--- config.mk ---
export PLATFORM = asap7
export DESIGN_NAME = ttl_test_sequencer
export DESIGN_NICKNAME = d
export VERILOG_FILES = /design/src/rtl/ttl_test_pkg.sv /design/src/rtl/ttl_edge_counter.sv /design/src/rtl/ttl_test_sequencer.sv
export SDC_FILE = /design/constraint.sdc
export NUM_CORES = 1
export LEC_CHECK = 0
export BUFFER_PORTS_ARGS = -buffer_cell BUFx2_ASAP7_75t_R
export CAP_MARGIN = 15
export CELL_PAD_IN_SITES_DETAIL_PLACEMENT = 1
export CELL_PAD_IN_SITES_GLOBAL_PLACEMENT = 1
export CORE_MARGIN = 1
export CORE_UTILIZATION = 51
export CORNER = BC
export DETAILED_ROUTE_END_ITERATION = 10
export GPL_TIMING_DRIVEN = 0
export PLACE_DENSITY = 0.84
export SKIP_LAST_GASP = 1
export SLEW_MARGIN = 10
export SYNTH_ARGS = -nofsm -noshare
export SYNTH_HDL_FRONTEND = slang
export SYNTH_SLANG_ARGS = --single-unit
export TNS_END_PERCENT = 100
--- constraint.sdc ---
# times in ps, capacitances in fF
create_clock -name clk_100Mz -period 516 [get_ports clk_100Mz]
set_input_delay 103.2 -clock clk_100Mz [delete_from_list [all_inputs] [get_ports clk_100Mz]]
set_output_delay 103.2 -clock clk_100Mz [all_outputs]
set_load 1 [all_outputs]
--- src/rtl/ttl_test_pkg.sv ---
// Shared types and constants for the TTL test sequencer.
//   state_t   : sequencer FSM states
//   FALL_EDGE : {history, current} pattern of a falling edge
//   RISE_EDGE : {history, current} pattern of a rising edge (1 MHz tick)
//   cnt_t     : edge count at the default counter width
package ttl_test_pkg;

    typedef enum logic [2:0] {
        IDLE,
        SETTLE,
        MEASURE,
        EVAL,
        DONE
    } state_t;

    localparam logic [1:0] FALL_EDGE = 2'b10;
    localparam logic [1:0] RISE_EDGE = 2'b01;

    localparam int unsigned CNT_W_DEFAULT = 8;
    typedef logic [CNT_W_DEFAULT-1:0] cnt_t;

endpackage

--- src/rtl/ttl_edge_counter.sv ---
// Falling-edge counter for the currently selected, already synchronized TTL line.
// Ports:
//   clk_100Mz, rst : clock, async active-high reset
//   din            : selected synchronized TTL line
//   reload         : high in the first cycle after a channel switch; suppresses edge detect
//   clr            : synchronous clear of the count (priority over en)
//   en             : count falling edges while high
//   cnt            : saturating falling-edge count
module ttl_edge_counter
    import ttl_test_pkg::*;
#(
    parameter int unsigned CNT_W = CNT_W_DEFAULT
) (
    input  logic             clk_100Mz,
    input  logic             rst,
    input  logic             din,
    input  logic             reload,
    input  logic             clr,
    input  logic             en,
    output logic [CNT_W-1:0] cnt
);

    logic hist;
    logic fall_c;

    // History still holds the previous channel right after a switch, so that cycle is masked.
    assign fall_c = ({hist, din} == FALL_EDGE) && !reload;

    // History register and saturating counter
    always_ff @(posedge clk_100Mz or posedge rst) begin
        if (rst) begin
            hist <= 1'b0;
            cnt  <= '0;
        end else begin
            hist <= din;
            if (clr) begin
                cnt <= '0;
            end else if (en && fall_c && (cnt != {CNT_W{1'b1}})) begin
                cnt <= cnt + CNT_W'(1);
            end
        end
    end

endmodule

--- src/rtl/ttl_test_sequencer.sv ---
// Walks the enabled TTL channels in ascending order through one shared falling-edge
// counter: settle window, measurement window, limit check, per-channel result, pass mask.
// Optional build macro: TTL_SEQ_STOP_ON_FAIL_EN - a failing channel ends the sequence.
// Ports:
//   clk_100Mz, rst      : clock, async active-high reset
//   clk_1Mz             : 1 MHz time base (rising edge after sync = tick)
//   ttl_in              : asynchronous TTL test lines
//   start, abort        : single-cycle control pulses
//   chan_en, exp_min/max: channel mask and inclusive limits, captured at start
//   busy, ch_sel        : sequence active, channel routed to the counter
//   res_valid/ch/cnt/pass: per-channel result strobe and held result
//   done, pass_mask     : completion pulse and per-channel pass bits
module ttl_test_sequencer
    import ttl_test_pkg::*;
#(
    parameter  int unsigned N_CH      = 8,
    parameter  int unsigned CNT_W     = CNT_W_DEFAULT,
    parameter  int unsigned WIN_US    = 1,
    parameter  int unsigned SETTLE_US = 2,
    localparam int unsigned CH_W      = $clog2(N_CH)
) (
    input  logic             clk_100Mz,
    input  logic             rst,
    input  logic             clk_1Mz,
    input  logic [N_CH-1:0]  ttl_in,
    input  logic             start,
    input  logic             abort,
    input  logic [N_CH-1:0]  chan_en,
    input  logic [CNT_W-1:0] exp_min,
    input  logic [CNT_W-1:0] exp_max,
    output logic             busy,
    output logic [CH_W-1:0]  ch_sel,
    output logic             res_valid,
    output logic [CH_W-1:0]  res_ch,
    output logic [CNT_W-1:0] res_cnt,
    output logic             res_pass,
    output logic             done,
    output logic [N_CH-1:0]  pass_mask
);

    localparam int unsigned T_MAX  = (SETTLE_US > WIN_US) ? SETTLE_US : WIN_US;
    localparam int unsigned TICK_W = $clog2(T_MAX + 1);

    logic [N_CH-1:0]   ttl_meta, ttl_sync;
    logic              clk1_meta, clk1_sync, clk1_hist;
    state_t            state;
    logic [TICK_W-1:0] tcnt;
    logic [N_CH-1:0]   mask_q;
    logic [CNT_W-1:0]  min_q, max_q;
    logic [CH_W-1:0]   ch_prev;
    logic [CNT_W-1:0]  cnt;

    logic              tick_c, pass_c, stop_c, has_next_c;
    logic [CH_W-1:0]   first_ch_c, next_ch_c;

    // Input synchronizers and tick history
    always_ff @(posedge clk_100Mz or posedge rst) begin
        if (rst) begin
            ttl_meta  <= '0;
            ttl_sync  <= '0;
            clk1_meta <= 1'b0;
            clk1_sync <= 1'b0;
            clk1_hist <= 1'b0;
        end else begin
            ttl_meta  <= ttl_in;
            ttl_sync  <= ttl_meta;
            clk1_meta <= clk_1Mz;
            clk1_sync <= clk1_meta;
            clk1_hist <= clk1_sync;
        end
    end

    assign tick_c = ({clk1_hist, clk1_sync} == RISE_EDGE);
    assign pass_c = (cnt >= min_q) && (cnt <= max_q);

`ifdef TTL_SEQ_STOP_ON_FAIL_EN
    assign stop_c = !pass_c;
`else
    assign stop_c = 1'b0;
`endif

    // Lowest enabled channel at start, next higher enabled channel after EVAL
    always_comb begin
        first_ch_c = '0;
        next_ch_c  = '0;
        has_next_c = 1'b0;
        for (int i = int'(N_CH) - 1; i >= 0; i--) begin
            if (chan_en[i]) begin
                first_ch_c = CH_W'(i);
            end
            if (mask_q[i] && (CH_W'(i) > ch_sel)) begin
                next_ch_c  = CH_W'(i);
                has_next_c = 1'b1;
            end
        end
    end

    ttl_edge_counter #(
        .CNT_W (CNT_W)
    ) u_edge_counter (
        .clk_100Mz (clk_100Mz),
        .rst       (rst),
        .din       (ttl_sync[ch_sel]),
        .reload    (ch_sel != ch_prev),
        .clr       (state == SETTLE),
        .en        (state == MEASURE),
        .cnt       (cnt)
    );

    // Sequencer FSM with registered outputs
    always_ff @(posedge clk_100Mz or posedge rst) begin
        if (rst) begin
            state     <= IDLE;
            tcnt      <= '0;
            mask_q    <= '0;
            min_q     <= '0;
            max_q     <= '0;
            ch_prev   <= '0;
            busy      <= 1'b0;
            ch_sel    <= '0;
            res_valid <= 1'b0;
            res_ch    <= '0;
            res_cnt   <= '0;
            res_pass  <= 1'b0;
            done      <= 1'b0;
            pass_mask <= '0;
        end else begin
            res_valid <= 1'b0;
            done      <= 1'b0;
            ch_prev   <= ch_sel;
            if (abort && (state != IDLE)) begin
                state <= IDLE;
                busy  <= 1'b0;
            end else begin
                case (state)
                    IDLE: begin
                        if (start && !abort) begin
                            mask_q    <= chan_en;
                            min_q     <= exp_min;
                            max_q     <= exp_max;
                            pass_mask <= '0;
                            tcnt      <= '0;
                            busy      <= 1'b1;
                            if (chan_en != '0) begin
                                ch_sel <= first_ch_c;
                                state  <= SETTLE;
                            end else begin
                                state <= DONE;
                            end
                        end
                    end
                    SETTLE: begin
                        if (tick_c) begin
                            if (tcnt == TICK_W'(SETTLE_US - 1)) begin
                                tcnt  <= '0;
                                state <= MEASURE;
                            end else begin
                                tcnt <= tcnt + TICK_W'(1);
                            end
                        end
                    end
                    MEASURE: begin
                        if (tick_c) begin
                            if (tcnt == TICK_W'(WIN_US - 1)) begin
                                tcnt  <= '0;
                                state <= EVAL;
                            end else begin
                                tcnt <= tcnt + TICK_W'(1);
                            end
                        end
                    end
                    EVAL: begin
                        res_valid         <= 1'b1;
                        res_ch            <= ch_sel;
                        res_cnt           <= cnt;
                        res_pass          <= pass_c;
                        pass_mask[ch_sel] <= pass_c;
                        if (has_next_c && !stop_c) begin
                            ch_sel <= next_ch_c;
                            state  <= SETTLE;
                        end else begin
                            state <= DONE;
                        end
                    end
                    DONE: begin
                        done  <= 1'b1;
                        busy  <= 1'b0;
                        state <= IDLE;
                    end
                    default: state <= IDLE;
                endcase
            end
        end
    end

endmodule

; Word-level counts from Yosys, hierarchy flattened
; Cells that the tools add are included.
[word_totals]
wordCells = 142
rom_bits = 0
latch_bits = 0
ram_bits = 0
output_inout_bits = 26
input_bits = 37
ff_bits = 86
n_memories = 0
[op_classes]
reduce_logical = 31
magnitude_cmp = 11
n_div = 0
n_mul = 0
eq_ne = 19
addsub = 2
n_shift = 0
bitwise_logic = 1
mux = 57
[ops]
columns = cell, n
row1 = 3-bit 2-to-1 mux, 26
row2 = 8-bit 2-to-1 mux, 3
row3 = 8-bit case mux with 2 select lines, 1
row4 = 1-bit 2-to-1 mux, 15
row5 = 3-bit inequality test (second input constant), 5
row6 = 5-bit AND reduction, 3
row7 = 1-bit logical AND, 14
row8 = 3-bit > comparator (first input constant), 4
row9 = 3-bit case mux with 4 select lines, 1
row10 = 2-bit 2-to-1 mux, 5
row11 = 2-bit inequality test (second input constant), 5
row12 = 3-bit nonzero test, 3
row13 = 8-bit by 1-bit adder with 8-bit output (second input constant), 1
row14 = 8-bit bitwise mux, 1
row15 = 8-bit >= comparator, 1
row16 = 8-bit less-or-equal comparator, 1
row17 = 8-bit inequality test (second input constant), 1
row18 = 8-bit nonzero test, 1
row19 = 3-bit by 2-bit equality test with 1-bit output (second input constant), 2
row20 = 2-bit by 3-bit > comparator with 1-bit output (first input constant), 2
row21 = 2-bit case mux with 3 select lines, 1
row22 = 3-bit case mux with 2 select lines, 1
row23 = 3-bit AND reduction, 2
row24 = 2-bit by 1-bit equality test with 1-bit output (second input constant), 2
row25 = 17 further kinds, 20

; Longest topological paths before layout
; Gate-level depths: netlist (run 1).
[depth]
depth_word = 12
depth_mapped = 8
ltp_nobuf = 6

; By module
; Synthesis (run 1) repeated with hierarchy kept, for this count alone.
[hier_totals]
hier_cells = 441
area_unflattened_um2 = 64.546
[modules_own_cells]
columns = module, instances, seq_area_each_um2, area_each_um2, cells_each
row1 = ttl_test_sequencer, 1, 28.810, 57.270, 387
row2 = ttl_edge_counter, 1, 3.412, 7.275, 54

; Worst setup path before layout (run 1)
; Ideal clock, no wire load.
[synth_timing]
kind = input -> register
from = in abort
to = reg ch_sel[0]
t_arrival_ps = 241.3
cell_stages = 7
setup_time_ps = 15.5
setup_slack_ps = 259.3
cell_sequence = BUFx2 -> OR4x1 -> BUFx3 -> AND2x4 -> AOI211x1 -> NOR2x1 -> AOI21x1
[synth_via]
elab_chain_cells = 4
word_cells_on_any_way = 6
[synth_rtl]
columns = element, line
row1 = start: declaration, ttl_test_sequencer.sv:27  ; input logic abort,
row2 = 1-bit zero test, ttl_test_sequencer.sv:137  ; if (start && !abort) begin
row3 = 1-bit logical AND, ttl_test_sequencer.sv:137
row4 = 2-bit inequality test (no source line), --
row5 = 5-bit AND reduction (no source line) (*), --
row6 = end signal: assignment, ttl_test_sequencer.sv:145  ; ch_sel <= first_ch_c;
row7 = end signal: assignment, ttl_test_sequencer.sv:179  ; ch_sel <= next_ch_c;
row8 = end: declaration, ttl_test_sequencer.sv:32  ; output logic [CH_W-1:0] ch_sel,
; Mark *: on every way between the ends. The rest lies on a longest branch, timed or not.
; A chain may end at the register's enable or synchronous reset.

; Worst setup path in the final report (run 1)
[layout_timing]
from = reg ch_sel[1]
to = out ch_sel[1]
; No word-level cell between the ends.

==> results of run 1 <==
[worst max-delay path by stage]
| stage | end | startpoint | depth (start not counted) | slack, ps |
|---|---|---|---|---|
| global route | ch_sel[1] | ch_sel[1]$_DFFE_PP0P_ | 3 | 244 |
| finish | ch_sel[1] | ch_sel[1]$_DFFE_PP0P_ | 3 | 251 |
| global placement | pass_mask[5]$_DFFE_PP0P_ | rst | 2 | 210 |
| floorplan | busy$_DFFE_PP0P_ | rst | 1 | 258 |
| CTS | ch_sel[1] | ch_sel[1]$_DFFE_PP0P_ | 3 | 250 |
| detailed placement | ch_sel[0]$_DFFE_PP0P_ | abort | 7 | 246 |
[stage by stage]
step / setup WS, ps / std cells
3_5_place_dp: 246 / 694
3_3_place_gp: 210 / 692
5_1_grt: 244 / 710
4_1_cts: 250 / 710
6_report: 251 / 710
2_1_floorplan: 258 / 547
[metal layers]
layer	GRT usage	up-vias	part of all wire	wire length, um
M1	-	1801	-	-
M5	0.0302	0	0.028	38
M6	0	0	0	0
M4	0.0261	38	0.084	113
M3	0.188	223	0.49	653
M2	0.224	2649	0.40	538
M7	0	-	0	0
[cell families (layout without fill, tap and decap cells)]
family / after synthesis / in the layout / share of synthesized area
compound gates: 141 / 141 / 0.236
other cells: 1 / 85 / 0.000644
xor+xnor: 12 / 12 / 0.0288
fa+ha+maj: 3 / 3 / 0.00580
buf+inv: 91 / 170 / 0.0752
simple gates: 130 / 130 / 0.179
flops: 85 / 85 / 0.475
[state kept, by name, summed over array words and instances, names as in the netlist, 2 cells and up]
name and count:
ttl_sync 8, tcnt 2, mask_q 7, res_ch 3
min_q 8, u_edge_counter.cnt 8, max_q 8, ch_prev 3
state 3, ttl_meta 8, pass_mask 8, ch_sel 3
res_cnt 8
[power by group through the flow]
stage	Combinational (W)	Clock [W]	Sequential (W)
floorplan	0.000406	0	0.000380
global placement	0.000470	0	0.000387
detailed placement	0.000481	0	0.000388
CTS	0.000482	0.000168	0.000381
global route	0.000505	0.000175	0.000385
finish	0.000481	0.000166	0.000380
[area by class of cell]
cell class / instances / share of cell area
plain buffers: 24 / 0.0253
clock buffers: 11 / 0.0171
clock inverters: 5 / 0.00826
inverters: 67 / 0.0377
multi-input cells: 286 / 0.376
flip-flops and latches: 85 / 0.397
well taps: 84 / 0.0302
tie cells: 85 / 0.0458
repair buffers: 63 / 0.0627
[placed cells by master (no fill, tap or decap), drive strengths merged, types with 10 or more instances in the layout]
| cell type | Yosys | final |
|---|---|---|
| AND2 | 10 | 10 |
| AO21 | 20 | 20 |
| AOI21 | 11 | 11 |
| BUF | 24 | 98 |
| DFFASRHQN | 85 | 85 |
| INV | 67 | 71 |
| NAND2 | 49 | 49 |
| NOR2 | 18 | 18 |
| OA21 | 56 | 56 |
| OA211 | 17 | 17 |
| OR3 | 18 | 18 |
| TIEHI | 1 | 85 |
[critical path: stages, from the launching register on]
cell	delay (ps)
DFFASRHQNx1	54
BUFx6f	22
INVx2	16
BUFx2	18
==> results.sh, run 1 <==
export IMPL_run_status="completed"
export IMPL_synthTopCellsByArea="DFFASRHQNx1 (47%), OA21x2 (8.4%), NAND2x1 (6.3%)"
export IMPL_crit_type="reg -> out"
export IMPL_synth_seq_area_share=0.475
export IMPL_hp_class="reg -> reg"
export IMPL_htreeDepth=3
export IMPL_nets=658
export IMPL_clock_sinks=85
export IMPL_drc=0
export IMPL_worstPathMaxFanout=10
export IMPL_rsz0062_at_grt="false"
export IMPL_cts_root_buf="BUFx4"
export IMPL_ys_ff_latch=85
export IMPL_ys_types=43
export IMPL_core_region_area_um2=130
export IMPL_power_frac_comb=0.468
export IMPL_worst_pin_slew_ps=86.6
export IMPL_hold_start="ttl_meta[1]$_DFF_PP0_"
export IMPL_crit_arrival_ps=162
export IMPL_whs_ps=29.5
export IMPL_critPathRequiredTime_ps=413
export IMPL_place_gp_congestion=0.550
export IMPL_num_vias=4711
export IMPL_fmax_ghz=3.77
export IMPL_post_dp_hpwl_um=1070
export IMPL_syn_inst=463
export IMPL_p_int_w=0.000636
export IMPL_fin_skew_ps=2.94
export IMPL_ir_drop_v=0.00370
export IMPL_grt_pass1_wl_um=2220
export IMPL_netSwitchingFraction=0.381
export IMPL_fin_tns_setup_ps=0
export IMPL_wl_um=1340
export IMPL_drt_initial_drc_count=108
export IMPL_max_cap_violations=0
export IMPL_ant_nets=0
export IMPL_min_to="ttl_sync[1]$_DFF_PP0_"
export IMPL_utilization=0.622
export IMPL_grt_use_total=0.0951
export IMPL_finalSetupViolCount=0
export IMPL_clk_pin_slew_ps=20
export IMPL_cellPowerDensity_nw_per_um2=12600
export IMPL_vias_per_cell=6.64
export IMPL_syn_avg_cell_area_um2=0.147
export IMPL_cts_tree="done"
export IMPL_grt_pass1_vias=4635
export IMPL_synth_ff_type="DFFASRHQNx1"
export IMPL_yosysMostFrequentCell="DFFASRHQNx1"
export IMPL_final_max_slew_viol_count=0
export IMPL_fin_crit_sh=0.513
export IMPL_ios=63
export IMPL_p_sw_w=0.000391
export IMPL_power_leakage_nw=40.5
export IMPL_slew_headroom=0.729
export IMPL_worstRegToRegCells=7
export IMPL_regToRegSetupSlack_ps=278
export IMPL_die_height_um=13.5
export IMPL_register_area_um2=32.2
export IMPL_cts_repair_resized=0
export IMPL_synth_warnings=1
export IMPL_areaGrowthSynthToFinish_pct=19.6
export IMPL_multi_input_area_um2=30.5
export IMPL_fp_dieArea_um2=183
export IMPL_firstDrtPassIters=3
export IMPL_grt_max_degree=40
export IMPL_finalPower_w=0.00103
export IMPL_syn_cell_area_um2=67.9
export IMPL_power_frac_seq=0.371
export IMPL_regToRegStartpoint="state[1]$_DFFE_PP0P_"
export IMPL_initial_core_util=0.521
export IMPL_start_kind="flip-flop"
export IMPL_dieWidth_um=13.5
export IMPL_grt_overflow=0
export IMPL_cp_end_kind="primary output"
export IMPL_clock_latency_ps=49
export IMPL_diodes=0
export IMPL_clock_path_buffers=2
export IMPL_finalCriticalPeriod_ps=265
export IMPL_place_area_um2=79.1
export IMPL_synth_top_area_cell="DFFASRHQNx1"
export IMPL_r2r_end="ch_sel[1]$_DFFE_PP0P_"
export IMPL_cts_buffers=9
export IMPL_rows=42
export IMPL_layout_drive_gt1_share=0.348
export IMPL_final_hold_violation_count=0
export IMPL_fillers=968
export IMPL_postCtsSetupRepairBufs=0
export IMPL_stdcell_area_um2=81.2
export IMPL_synth_top_cell_area_share=0.475
export IMPL_port_buffers=61
export IMPL_synth_async_sr_flop_share=1.00
export IMPL_hold_depth=1
export IMPL_cts_hold_buf=0
export IMPL_wire_per_inst_um=1.89
export IMPL_synthTopCellsByCount="DFFASRHQNx1 (85), INVx1 (60), OA21x2 (56)"
export IMPL_clockPowerShare=0.161
Note: power is estimated with default switching activity, not from simulation.
==> run 2: changes to the inputs <==
Settings changed: CORE_UTILIZATION 51 to 43, PLACE_DENSITY 0.84 to 0.75.
Clock period 516 ps to 210 ps, I/O delays scaled along.
==> run 2 against run 1 <==
Net effect: the run now ends with setup timing unresolved; sequential share of layout area shrank 2.2 points; combinational power grew to 2.7 times the previous value; worst hold slack lost 24 ps; critical path depth grew 5.
==> results.sh, run 2 (synthesis results as in run 1) <==
export IMPL_wire_per_inst_um=1.81
export IMPL_min_to="max_q[0]$_DFFE_PP0P_"
export IMPL_clock_path_buffers=2
export IMPL_rsz0062_at_grt="true"
export IMPL_areaGrowthSynthToFinish_pct=26.6
export IMPL_grt_max_degree=37
export IMPL_violations="setup timing"
export IMPL_whs_ps=5.16
export IMPL_clk_pin_slew_ps=20
export IMPL_wl_um=1390
export IMPL_regToRegSetupSlack_ps=-3
export IMPL_power_frac_seq=0.351
export IMPL_cellPowerDensity_nw_per_um2=30700
export IMPL_drt_initial_drc_count=105
export IMPL_layout_common_cells="BUFx2 (90), DFFASRHQNx1 (85), TIEHIx1 (85)"
export IMPL_fin_skew_ps=3.82
export IMPL_fillers=1106
export IMPL_cts_buffers=9
export IMPL_crit_type="reg -> reg"
export IMPL_worstRegToRegCells=8
export IMPL_ios=63
export IMPL_regToRegStartpoint="ch_sel[1]$_DFFE_PP0P_"
export IMPL_fp_dieArea_um2=212
export IMPL_fin_tns_setup_ps=-7.23
export IMPL_critPathRequiredTime_ps=245
export IMPL_slew_headroom=0.739
export IMPL_core_region_area_um2=156
export IMPL_multi_input_area_um2=30.9
export IMPL_hold_start="exp_max[0]"
export IMPL_clock_sinks=85
export IMPL_cts_root_buf="BUFx4"
export IMPL_firstDrtPassIters=3
export IMPL_fin_crit_sh=1.01
export IMPL_power_leakage_nw=46.2
export IMPL_worstPathMaxFanout=8
export IMPL_utilization=0.553
export IMPL_fmax_ghz=4.70
export IMPL_hp_class="in -> reg"
export IMPL_grt_pass1_wl_um=2230
export IMPL_grt_pass1_vias=4639
export IMPL_dieWidth_um=14.6
export IMPL_finalNonFillerCells=764
export IMPL_finalSetupViolCount=5
export IMPL_die_height_um=14.6
export IMPL_p_sw_w=0.000994
export IMPL_register_area_um2=32.2
export IMPL_r2r_end="u_edge_counter.cnt[1]$_DFFE_PP0P_"
export IMPL_vias_per_cell=6.37
export IMPL_p_int_w=0.00165
export IMPL_nets=704
export IMPL_netSwitchingFraction=0.376
export IMPL_ant_nets=0
export IMPL_port_buffers=61
export IMPL_grt_use_total=0.0827
export IMPL_htreeDepth=3
export IMPL_num_vias=4870
export IMPL_cts_tree="done"
export IMPL_finalCriticalPeriod_ps=213
export IMPL_initial_core_util=0.436
export IMPL_final_max_slew_viol_count=0
export IMPL_clock_latency_ps=50
export IMPL_clockPowerShare=0.155
export IMPL_worst_slack_ps=-2.58
export IMPL_post_dp_hpwl_um=1040
export IMPL_final_hold_violation_count=0
export IMPL_grt_overflow=0
export IMPL_placedCellCount=702
export IMPL_run_status="finished, violations left"
export IMPL_hold_depth=2
export IMPL_crit_arrival_ps=248
export IMPL_rows=46
export IMPL_power_frac_comb=0.494
export IMPL_cp_end_kind="flip-flop"
export IMPL_layout_drive_gt1_share=0.405
export IMPL_drc=0
export IMPL_ir_drop_v=0.00661
export IMPL_max_cap_violations=0
export IMPL_final_common_cell="BUFx2"
export IMPL_worst_pin_slew_ps=83.6
export IMPL_diodes=0
export IMPL_place_gp_congestion=0.528
export IMPL_start_kind="flip-flop"
==> run 2: cell types whose count changed in the layout (fill, tap and decap cells not counted), moves of 2 or more <==
cell     previous run  this run
INVx4               2         4
BUFx3               8        29
NAND2x1            49        47
BUFx2              74        90
BUFx6f              2        11
NAND2x2             0         2
==> run 2: timing repair <==
| action | in CTS | in global routing |
|---|---|---|
| setup buffers | 22 | 5 |
| resized for setup | 13 | 8 |
| cloned | 0 | 1 |
| endpoints found under the hold margin | 9 | 1 |
| hold buffers | 17 | 1 |
| pin swaps | 8 | 12 |
| setup endpoints to repair | 44 | 41 |
==> run 2: how the worst max path moves through the flow <==
stage | start | to | cells past startpoint
finish | ch_sel[1]$_DFFE_PP0P_ | u_edge_counter.cnt[1]$_DFFE_PP0P_ | 8
global route | ch_sel[1]$_DFFE_PP0P_ | u_edge_counter.cnt[1]$_DFFE_PP0P_ | 8
CTS | ch_sel[1]$_DFFE_PP0P_ | u_edge_counter.cnt[1]$_DFFE_PP0P_ | 8
detailed placement | state[1]$_DFFE_PP0P_ | ch_sel[0]$_DFFE_PP0P_ | 7
global placement | rst | busy$_DFFE_PP0P_ | 2
floorplan | state[0]$_DFFE_PP0P_ | u_edge_counter.cnt[1]$_DFFE_PP0P_ | 7
==> run 2: per-stage QoR <==
step / setup slack, ps / total power [W] / area, um^2
floorplan: -0.00477 / 0.00193 / 71.8
global placement: -36.7 / 0.00211 / 78.9
detailed placement: -19.2 / 0.00214 / 79.6
CTS: -0.954 / 0.00261 / 85.1
global route: -9.40 / 0.00273 / 86.0
finish: -2.58 / 0.00264 / 86.0
==> run 2: worst max-delay path, cell delays in order (launching register included) <==
cell,delay [ps]
DFFASRHQNx1,51
BUFx6f,19
NAND2x1,6
OA211x2,25
OR3x1,24
AO21x2,24
BUFx6f,17
OR3x1,22
AOI21x1,9
==> run 2: layout make-up <==
class	instances	area share
multi-input combinational	286	0.360
timing repair buffer	109	0.105
buffer	24	0.0281
sequential	85	0.375
clock buffer	11	0.0161
tie	85	0.0432
clock inverter	5	0.00543
inverter	67	0.0363
tap	92	0.0312
==> run 2: per-layer routing <==
layer / vias up / routed length [um] / GRT usage
M7: - / 0 / 0
M6: 0 / 0 / 0
M5: 0 / 34 / 0.0256
M4: 35 / 96 / 0.0225
M3: 202 / 663 / 0.159
M2: 2738 / 591 / 0.198
M1: 1895 / - / -
==> run 2: power by group through the flow <==
stage | sequential [W] | clock, W | combinational, W
floorplan | 0.000933 | 0 | 0.00100
global placement | 0.000953 | 0 | 0.00116
detailed placement | 0.000953 | 0 | 0.00119
CTS | 0.000932 | 0.000416 | 0.00127
global route | 0.000937 | 0.000433 | 0.00136
finish | 0.000926 | 0.000409 | 0.00131
